File: config.mk
export PLATFORM = ihp-sg13g2
export DESIGN_NAME = prs_lfsr_gen_flat
export DESIGN_NICKNAME = d
export VERILOG_FILES = /design/src/rtl/prs_lfsr_gen_if.sv /design/src/rtl/prs_lfsr_gen.sv /design/src/flat_wrapper.sv
export SDC_FILE = /design/constraint.sdc
export NUM_CORES = 1
export LEC_CHECK = 0
export BUFFER_PORTS_ARGS = -buffer_cell sg13g2_buf_2
export CORE_MARGIN = 30
export CORE_UTILIZATION = 30
export DETAILED_ROUTE_END_ITERATION = 10
export GPL_TIMING_DRIVEN = 1
export HOLD_SLACK_MARGIN = 0.06
export PLACE_DENSITY = 0.59
export SYNTH_ARGS = -nofsm -noshare
export SYNTH_HDL_FRONTEND = slang
export SYNTH_SLANG_ARGS = --single-unit
File: constraint.sdc
create_clock -name CLK -period 3.7 [get_ports CLK]
set_input_delay 0.37 -clock CLK [delete_from_list [all_inputs] [get_ports CLK]]
set_output_delay 0.37 -clock CLK [all_outputs]
set_load 0.05 [all_outputs]
File: src/rtl/prs_lfsr_gen_if.sv
// Bundle of control, seed and status signals for the pseudo-random sequence generator.
// The master drives step/load/seed and the slave (the generator) drives state and status.
interface prs_lfsr_gen_if #(
    parameter int WIDTH = 8
);
    logic             en;
    logic             load;
    logic [WIDTH-1:0] seed;
    logic [WIDTH-1:0] prs;
    logic             prs_bit;
    logic             wrap;
    logic [WIDTH-1:0] period;
    logic             period_valid;
    logic             lockup;

    modport master (
        output en, load, seed,
        input  prs, prs_bit, wrap, period, period_valid, lockup
    );

    modport slave (
        input  en, load, seed,
        output prs, prs_bit, wrap, period, period_valid, lockup
    );
endinterface

File: src/rtl/prs_lfsr_gen.sv
// Fibonacci XNOR LFSR with seed load, lock-up recovery and on-line period measurement.
// State shifts toward the MSB; feedback enters at bit 0 and prs_bit is the MSB.
module prs_lfsr_gen #(
    parameter int               WIDTH = 8,
    parameter logic [WIDTH-1:0] TAPS  = 8'hB8
) (
    input  logic          CLK,
    input  logic          RST,
    prs_lfsr_gen_if.slave bus
);
    localparam logic [WIDTH-1:0] ALL_ONES = '1;
    localparam logic [WIDTH-1:0] ZERO     = '0;
    localparam logic [WIDTH-1:0] ONE      = {{(WIDTH-1){1'b0}}, 1'b1};

    logic [WIDTH-1:0] prs_r;
    logic [WIDTH-1:0] start_r;
    logic [WIDTH-1:0] cnt_r;
    logic [WIDTH-1:0] period_r;
    logic             period_valid_r;
    logic             wrap_r;
    logic             lockup_r;

    logic [WIDTH-1:0] next_s;
    logic [WIDTH-1:0] cnt_inc_s;
    logic             locked_s;
    logic             cnt_sat_s;

    // XNOR of the tapped state bits; all-ones keeps it at 1, hence the lock-up state.
    function automatic logic feedback(input logic [WIDTH-1:0] state);
        return ~(^(state & TAPS));
    endfunction

    // Next-state and counter arithmetic for the normal step.
    always_comb begin
        next_s    = {prs_r[WIDTH-2:0], feedback(prs_r)};
        cnt_inc_s = cnt_r + ONE;
        locked_s  = (prs_r == ALL_ONES);
        cnt_sat_s = (cnt_r == ALL_ONES);
    end

    // State, measurement and pulse registers; load beats en, lock-up beats a normal step.
    always_ff @(posedge CLK or posedge RST) begin
        if (RST) begin
            prs_r          <= ZERO;
            start_r        <= ZERO;
            cnt_r          <= ZERO;
            period_r       <= ZERO;
            period_valid_r <= 1'b0;
            wrap_r         <= 1'b0;
            lockup_r       <= 1'b0;
        end else if (bus.load) begin
            prs_r          <= bus.seed;
            start_r        <= bus.seed;
            cnt_r          <= ZERO;
            period_valid_r <= 1'b0;
            wrap_r         <= 1'b0;
            lockup_r       <= 1'b0;
        end else if (bus.en) begin
            if (locked_s) begin
                // Escape to the reset state instead of stepping; the measurement restarts there.
                prs_r          <= ZERO;
                start_r        <= ZERO;
                cnt_r          <= ZERO;
                period_valid_r <= 1'b0;
                wrap_r         <= 1'b0;
                lockup_r       <= 1'b1;
            end else begin
                prs_r    <= next_s;
                lockup_r <= 1'b0;
                if (next_s == start_r) begin
                    wrap_r         <= 1'b1;
                    period_r       <= cnt_inc_s;
                    period_valid_r <= 1'b1;
                    cnt_r          <= ZERO;
                end else begin
                    wrap_r <= 1'b0;
                    // A start state on a transient tail never recurs, so the count must not wrap.
                    if (!cnt_sat_s) begin
                        cnt_r <= cnt_inc_s;
                    end else begin
                        cnt_r <= cnt_r;
                    end
                end
            end
        end else begin
            wrap_r   <= 1'b0;
            lockup_r <= 1'b0;
        end
    end

    assign bus.prs          = prs_r;
    assign bus.prs_bit      = prs_r[WIDTH-1];
    assign bus.wrap         = wrap_r;
    assign bus.period       = period_r;
    assign bus.period_valid = period_valid_r;
    assign bus.lockup       = lockup_r;

endmodule

File: src/flat_wrapper.sv
// flat-port wrapper written by rule: the top's interface ports become plain ports
module prs_lfsr_gen_flat 
#(
    parameter int               WIDTH = 8,
    parameter logic [WIDTH-1:0] TAPS  = 8'hB8
)
  (CLK, RST, bus_en, bus_load, bus_seed, bus_prs, bus_prs_bit, bus_wrap, bus_period, bus_period_valid, bus_lockup);
  prs_lfsr_gen_if #(.WIDTH(WIDTH)) bus_i ();
  input  logic CLK;
  input  logic RST;
  input wire logic [$bits(bus_i.en)-1:0] bus_en;
  input wire logic [$bits(bus_i.load)-1:0] bus_load;
  input wire logic [$bits(bus_i.seed)-1:0] bus_seed;
  output wire logic [$bits(bus_i.prs)-1:0] bus_prs;
  output wire logic [$bits(bus_i.prs_bit)-1:0] bus_prs_bit;
  output wire logic [$bits(bus_i.wrap)-1:0] bus_wrap;
  output wire logic [$bits(bus_i.period)-1:0] bus_period;
  output wire logic [$bits(bus_i.period_valid)-1:0] bus_period_valid;
  output wire logic [$bits(bus_i.lockup)-1:0] bus_lockup;
  assign bus_i.en = bus_en;
  assign bus_i.load = bus_load;
  assign bus_i.seed = bus_seed;
  assign bus_prs = bus_i.prs;
  assign bus_prs_bit = bus_i.prs_bit;
  assign bus_wrap = bus_i.wrap;
  assign bus_period = bus_i.period;
  assign bus_period_valid = bus_i.period_valid;
  assign bus_lockup = bus_i.lockup;
  prs_lfsr_gen #(.WIDTH(WIDTH), .TAPS(TAPS)) u_core (.CLK(CLK), .RST(RST), .bus(bus_i));
endmodule
# --- After elaboration in Yosys (flattened, before gate mapping) ---
# Cells that the tools add are included.
op_classes:
  add_sub_neg: 1
  eq_ne: 4
  muxes: 22
  bitwise_logic: 3
  reduce_logical: 8
op_table:
  columns: ["cell", "n"]
  rows:
  - ["2-to-1 mux 8 bit", 11]
  - ["== test 8 bit, second input constant", 2]
  - ["2-to-1 mux 1 bit", 11]
  - ["adder 8 x 1 -> 8 bit, second input constant", 1]
  - ["== test 8 bit", 1]
  - ["parity 8 bit", 1]
  - ["AND reduction 2 bit", 3]
  - ["!= test 4 x 3 -> 1 bit, second input constant", 1]
  - ["AND reduction 4 bit", 1]
  - ["nonzero test 2 bit", 2]
  - ["inverter 1 bit", 3]
  - ["nonzero test 3 bit", 1]
totals:
  ff_bits: 35
  out_inout_bits: 20
  elab_cells: 45

# --- Logic depth before layout (Yosys ltp) ---
# Gate-level depths: netlist of the first run.
logic_depth:
  depth_word: 7
  mapped_depth: 6
  ltp_nobuf: 5

# --- Worst setup path after synthesis of the first run ---
# No wires, ideal clock.
synth_timing:
  path_type: "register to register"
  startpoint: "register u_core.prs_r[5], in the netlist u_core.bus.prs[5]"
  endpoint: "register u_core.period_r[0], in the netlist u_core.bus.period[0]"
  setup_ps: 123
  t_arrival_ps: 1368
  t_required_ps: 3577
  slack_ps: 2208
  stages_incl_launch_ff: 7
  n_path_buf: 1
  period_less_slack_ps: 1492
  cell_sequence: "dfrbpq_1 -> xor2_1 -> nor4_2 -> nand4_1 -> nor4_2 -> buf_8 -> mux2_1"
synth_via:
  elab_chain_cells: 4
  elab_cells_between_ends: 6
  classes_between: "eq/ne (2); bitwise (2); reduce/logical (2)"
synth_lines:
  columns: ["item", "line_no", "rtl"]
  rows:
  - ["from (decl)", "prs_lfsr_gen.sv:15", "logic [WIDTH-1:0] prs_r;"]
  - ["from (signal assigned)", "prs_lfsr_gen.sv:52", "prs_r <= bus.seed;"]
  - ["from (signal assigned)", "prs_lfsr_gen.sv:68", "prs_r <= next_s;"]
  - ["parity 8 bit", "prs_lfsr_gen.sv:30", "return ~(^(state & TAPS));"]
  - ["inverter 1 bit", "prs_lfsr_gen.sv:30", null]
  - ["== test 8 bit", "prs_lfsr_gen.sv:70", "if (next_s == start_r) begin"]
  - ["AND reduction 4 bit (no line) *", null, null]
  - ["to (signal assigned)", "prs_lfsr_gen.sv:72", "period_r <= cnt_inc_s;"]
  - ["to (decl)", "prs_lfsr_gen.sv:18", "logic [WIDTH-1:0] period_r;"]
# Mark *: on every way between the ends. The rest lies on a longest branch, timed or not.
# A chain may end at the register's enable or synchronous reset.

# --- Worst setup path after layout of the first run ---
layout_timing:
  startpoint: "register u_core.prs_r[4], in the netlist u_core.bus.prs[4]"
  endpoint: "register u_core.period_r[0], in the netlist u_core.bus.period[0]"
# Same word-level chain as after synthesis.

==> results.ini, run 1 <==
[finish]
nNetsFinal=232
syn_to_final_growth_pct=14.8
stdcell_area_um2=3610
n_antenna_cell=0
final_util=0.348
fill_cells=669
multi_input_area_um2=1300
regArea_um2=1710
drive_above_1_share=0.188

[global_routing]
grt_antenna_before_repair=0
grt_pass1_vias=1487
grt_usage=0.0330
grt_pass1_wl_um=9430
grt_max_degree=9
grt-ovfl-total=0

[floorplanning]
io_pins=32
fp-row-count=27
core_area_um2=10400
floorplan.initialDensity=0.303
dieArea_um2=26400
die_y_um=162
taps=0
die_w_um=162

[worst_setup_path]
crit_path_max_fanout=8
worst_path_most_repeated_cell=nor4_2
crit_required_ps=3810
cp_top_family=simple AND/OR/NAND/NOR gates
cpMaxStageDelayCell=nand4_1
path_class=reg2reg
start_kind=flip-flop
end_kind=flip-flop
slowest_delay_ps=320
path_buf_inv=1
arrival_ps=1780
crit_chain=xor2_1 > nor4_2 > nand4_1 > nor4_2 > buf_1 > mux2_1

[sta]
grt_setup_unrepaired=no
hold_viol=0
fin_tns_setup_ps=0
drv_fanout=0
drv_slew=0
fin_crit_sh=0.451
slew_headroom=0.872
holdWs_ps=308
setup_viol=0
finClkSkew_ps=5.28
worst_pin_slew_ps=320
fmax_mhz=600
period_needed_ps=1670

[synth]
syn_area_um2=3150
syn-num-nets=184
synth.ff_latch_count=35
synth_top_flop_cell=dfrbpq_1
synth_cell_types=25
synth.top_cells.by_area=dfrbpq_1 54%, a22oi_1 5.9%, o21ai_1 5.2%
yosysWarnings=1
synthCells=172
yosysSeqAreaShare=0.545
synth_top_area_share=0.545
yosysMostFrequentCell=dfrbpq_1
synth.avg_cell_area_um2=18.3
ys_top_cells_by_count=35 x dfrbpq_1, 18 x o21ai_1, 17 x a22oi_1
yosysTopAreaCell=dfrbpq_1

[route]
first_pass_iters=4
routed-via-count=1397
drt-total-wl_um=6140
ant_nets=0
first_iter_violations=49
viasPerCell=6.26
drc=0
wl_per_cell_um=27.5

[placement]
hpwl_um=4720
placed_area_um2=3460
port-buffer-count=31
routabilityCongestion=0.513

[power]
p_sw_uw=172
comb_power_share=0.118
p_int_uw=667
power.density_nw_per_um2=232
p_leak_nw=439
pwr-share-seq=0.664
power_uw=839
vdd_drop_max_mv=1.83
p_sw_frac=0.205
pwr-share-clk=0.218

[clock_network]
cts_buffer_depth=2
cts_tree=done
cts_num_sinks=35
cts_setup_buffers=0
ctsHoldBuffers=0
root_buffer=buf_4
clk_latency_ps=230
cts_made_buffers=9
cts-htree-levels=3
cts_resized=0
clk_pin_slew_worst_paths_ps=40

[worst_hold_path]
hold_class=in2reg

[flow_run]
max_cap_violations=0

[outcome]
status=complete, no violations

## worst paths after layout
check | startpoint | to | slack, ps | depth (start not counted)
min in group asynchronous | RST | u_core.bus.period[7] | 380 | 2
min | bus_seed[2] | u_core.bus.prs[2] | 310 | 3
min reg2reg | u_core.bus.period_valid | u_core.bus.period_valid | 310 | 1
max in group asynchronous | RST | u_core.bus.prs[7] | 2570 | 5
max reg2reg | u_core.bus.prs[4] | u_core.bus.period[0] | 2030 | 6
max | u_core.bus.prs[4] | u_core.bus.period[0] | 2030 | 6
## routing by layer
metal | vias up | GRT usage | routed length, um
Metal2 | 627 | 0.0715 | 3000
Metal4 | 5 | 0.00155 | 80
Metal5 | - | 0 | 12
Metal3 | 27 | 0.0599 | 3050
Metal1 | 738 | - | -
## registers in the layout, indices dropped and copies added (netlist names)
signal	count
u_core.bus.wrap	1
u_core.bus.prs	8
u_core.bus.lockup	1
u_core.cnt_r	8
u_core.bus.period	8
u_core.bus.period_valid	1
u_core.start_r	8
## tightest hold or removal path, cell delays in order
cell and delay [ps]:
buf_2 60, nand2_1 40, o21ai_1 40
## layout make-up
class                   instances  area share
clock buffers                   9      0.0361
multi-input cells             117       0.358
inverters                      13      0.0196
repair buffers                 44       0.104
clock inverters                 5     0.00753
flip-flops and latches         35       0.474
## power by group through the flow
stage | registers (mW) | logic [mW] | clock network [mW]
floorplan | 0.579 | 0.0499 | 0
global placement | 0.562 | 0.0998 | 0
detailed placement | 0.563 | 0.100 | 0
CTS | 0.557 | 0.100 | 0.188
global route | 0.559 | 0.107 | 0.204
finish | 0.557 | 0.0990 | 0.183
## per-stage QoR
step,instances,worst slack (ps)
floorplan,172,2210
global placement,209,2130
detailed placement,209,2050
CTS,223,2020
global route,223,1910
finish,223,2030
## cell usage in the layout, fill, tap and decap left out, drive strengths merged
cell    Yosys  routed
and3        1       1
or2         2       2
a22oi      17      17
and2        1       1
a21oi       7       7
xor2        9       9
nand2      15      15
nand3       5       5
buf         7      53
a21o        2       2
and4        2       2
nor2        6       6
nand3b      1       1
nor4        3       3
nand2b      3       3
inv        13      18
xnor2       9       9
a221oi      2       2
nand4       4       4
nor3        2       2
mux2        8       8
dfrbpq     35      35
o21ai      18      18
## kinds of logic after synthesis
logic type,Yosys count,synth area share
AO/OA/AOI/OAI,46,0.148
AND/OR/NAND/NOR,45,0.134
flip-flops,35,0.545
buffers and inverters,20,0.0438
XOR/XNOR,18,0.0830
multiplexers,8,0.0461
(Power assumes the default switching activity.)
==> run 2: changes to the inputs <==
--- a/config.mk
+++ b/config.mk
@@ -11,7 +11,7 @@
 export DETAILED_ROUTE_END_ITERATION = 10
 export GPL_TIMING_DRIVEN = 1
 export HOLD_SLACK_MARGIN = 0.06
-export PLACE_DENSITY = 0.59
+export PLACE_DENSITY = 0.61
 export SYNTH_ARGS = -nofsm -noshare
 export SYNTH_HDL_FRONTEND = slang
 export SYNTH_SLANG_ARGS = --single-unit
==> constraint.sdc (replaced) <==
create_clock -name CLK -period 1.34 [get_ports CLK]
set_input_delay 0.134 -clock CLK [delete_from_list [all_inputs] [get_ports CLK]]
set_output_delay 0.134 -clock CLK [all_outputs]
set_load 0.05 [all_outputs]
==> results.ini, run 2 (synthesis gave the netlist of run 1 again) <==
[power]
pwr-share-seq=0.659
pwr-share-clk=0.218
p_sw_uw=470
p_leak_nw=428
vdd_drop_max_mv=4.41
comb_power_share=0.123
p_sw_frac=0.201
p_int_mw=1.87
power.density_nw_per_um2=624

[sta]
grt_setup_unrepaired=yes
setup_viol=0
drv_slew=0
period_needed_ps=1300
fmax_mhz=768
slew_headroom=0.857
finClkSkew_ps=6.49
fin_crit_sh=0.972
drv_fanout=0
setup_slack_ps=38.2
worst_pin_slew_ps=359
hold_viol=0

[clock_network]
cts_num_sinks=35
root_buffer=buf_4
clk_latency_ps=230
cts_buffer_depth=2
cts_tree=done
cts-htree-levels=3
cts_made_buffers=9
clk_pin_slew_worst_paths_ps=40

[worst_setup_path]
slowest_delay_ps=230
path_class=reg2reg
end_kind=flip-flop
start_kind=flip-flop
critPathLaunch=u_core.bus.prs[2]
crit_path_max_fanout=8
arrival_ps=1410
timing.rr.start=u_core.bus.prs[2]
path_buf_inv=1
cp_top_family=simple AND/OR/NAND/NOR gates
cpMaxStageDelayCell=nor4_2
crit_required_ps=1450
crit_chain=xor2_1 > nor4_2 > nand4_1 > nor4_2 > buf_8 > mux2_1
worst_path_most_repeated_cell=nor4_2

[outcome]
status=complete, no violations

[worst_hold_path]
hold_class=in2reg
min_from=bus_seed[7]

[global_routing]
grt-ovfl-total=0
grt_pass1_wl_um=8970
grt_usage=0.0315
grt_max_degree=9
grt_pass1_vias=1408
grt_antenna_before_repair=0

[finish]
fill_cells=678
n_antenna_cell=0
stdcell_area_um2=3740
nNetsFinal=242
syn_to_final_growth_pct=19.0
final_cell_mix=35 x buf_2, 30 x dfrbpq_1, 18 x o21ai_1, 18 x inv_1
final_util=0.361
drive_above_1_share=0.222
layout_commonest_cell=buf_2

[route]
drt-total-wl_um=6050
wl_per_cell_um=25.9
ant_nets=0
first_iter_violations=73
viasPerCell=6.10
first_pass_iters=4
routed-via-count=1428
drc=0

[placement]
placed_area_um2=3510
port-buffer-count=31
routabilityCongestion=0.514
hpwl_um=4660
post-place-ws_ps=81.4

[floorplanning]
fp-row-count=27
core_area_um2=10400
io_pins=32
taps=0
floorplan.initialDensity=0.303
die_y_um=162
die_w_um=162
dieArea_um2=26400

[flow_run]
max_cap_violations=0

-- run 2: worst paths after layout --
kind	slack, ps	to	depth (start not counted)
min reg2reg	320	u_core.start_r[7]	2
max in group asynchronous	730	u_core.start_r[3]	4
min	80	u_core.bus.prs[7]	3
max reg2reg	40	u_core.bus.period[0]	6
max	40	u_core.bus.period[0]	6
min in group asynchronous	230	u_core.bus.period_valid	2
-- run 2: worst register-to-register path, stage by stage, from the launching register on --
cell and delay [ps]:
dfrbpq_2 200, xor2_1 110, nor4_2 150, nand4_1 190
nor4_2 230, buf_8 140, mux2_1 160
-- run 2: timing repair --
action | 4_1_cts | 5_1_grt
endpoints found under the hold margin | 0 | 2
setup buffers | 0 | 5
hold buffers | 0 | 2
gates resized for setup | 0 | 2
setup endpoints to repair | 0 | 7
-- run 2: through the flow --
stage / total power [mW] / TNS, ps / hold slack [ps] / instances
finish: 2.34 / 0 / 78.8 / 234
global route: 2.42 / -154 / 61.9 / 234
CTS: 2.35 / 0 / 64.9 / 228
detailed placement: 1.84 / 0 / 306 / 213
global placement: 1.84 / 0 / 303 / 213
floorplan: 1.74 / 0 / 206 / 172
-- run 2: area by class of cell --
cell class	count	area, um^2	share of cell area
timing repair buffer	54	490	0.131
clock buffer	10	138	0.0368
clock inverter	5	27.2	0.00727
inverter	13	70.8	0.0189
multi-input combinational	117	1300	0.346
sequential	35	1720	0.460
-- run 2: routing by layer --
metal	wire, um	global-route usage
Metal4	148	0
Metal3	2900	0.0548
Metal5	0	0
Metal2	3010	0.0729
-- run 2: power groups by stage --
stage	clock network (mW)	logic, mW	registers, mW
3_5_place_dp	0	0.278	1.56
5_1_grt	0.560	0.311	1.55
6_report	0.510	0.287	1.54
3_3_place_gp	0	0.278	1.56
2_1_floorplan	0	0.138	1.60
4_1_cts	0.525	0.279	1.54
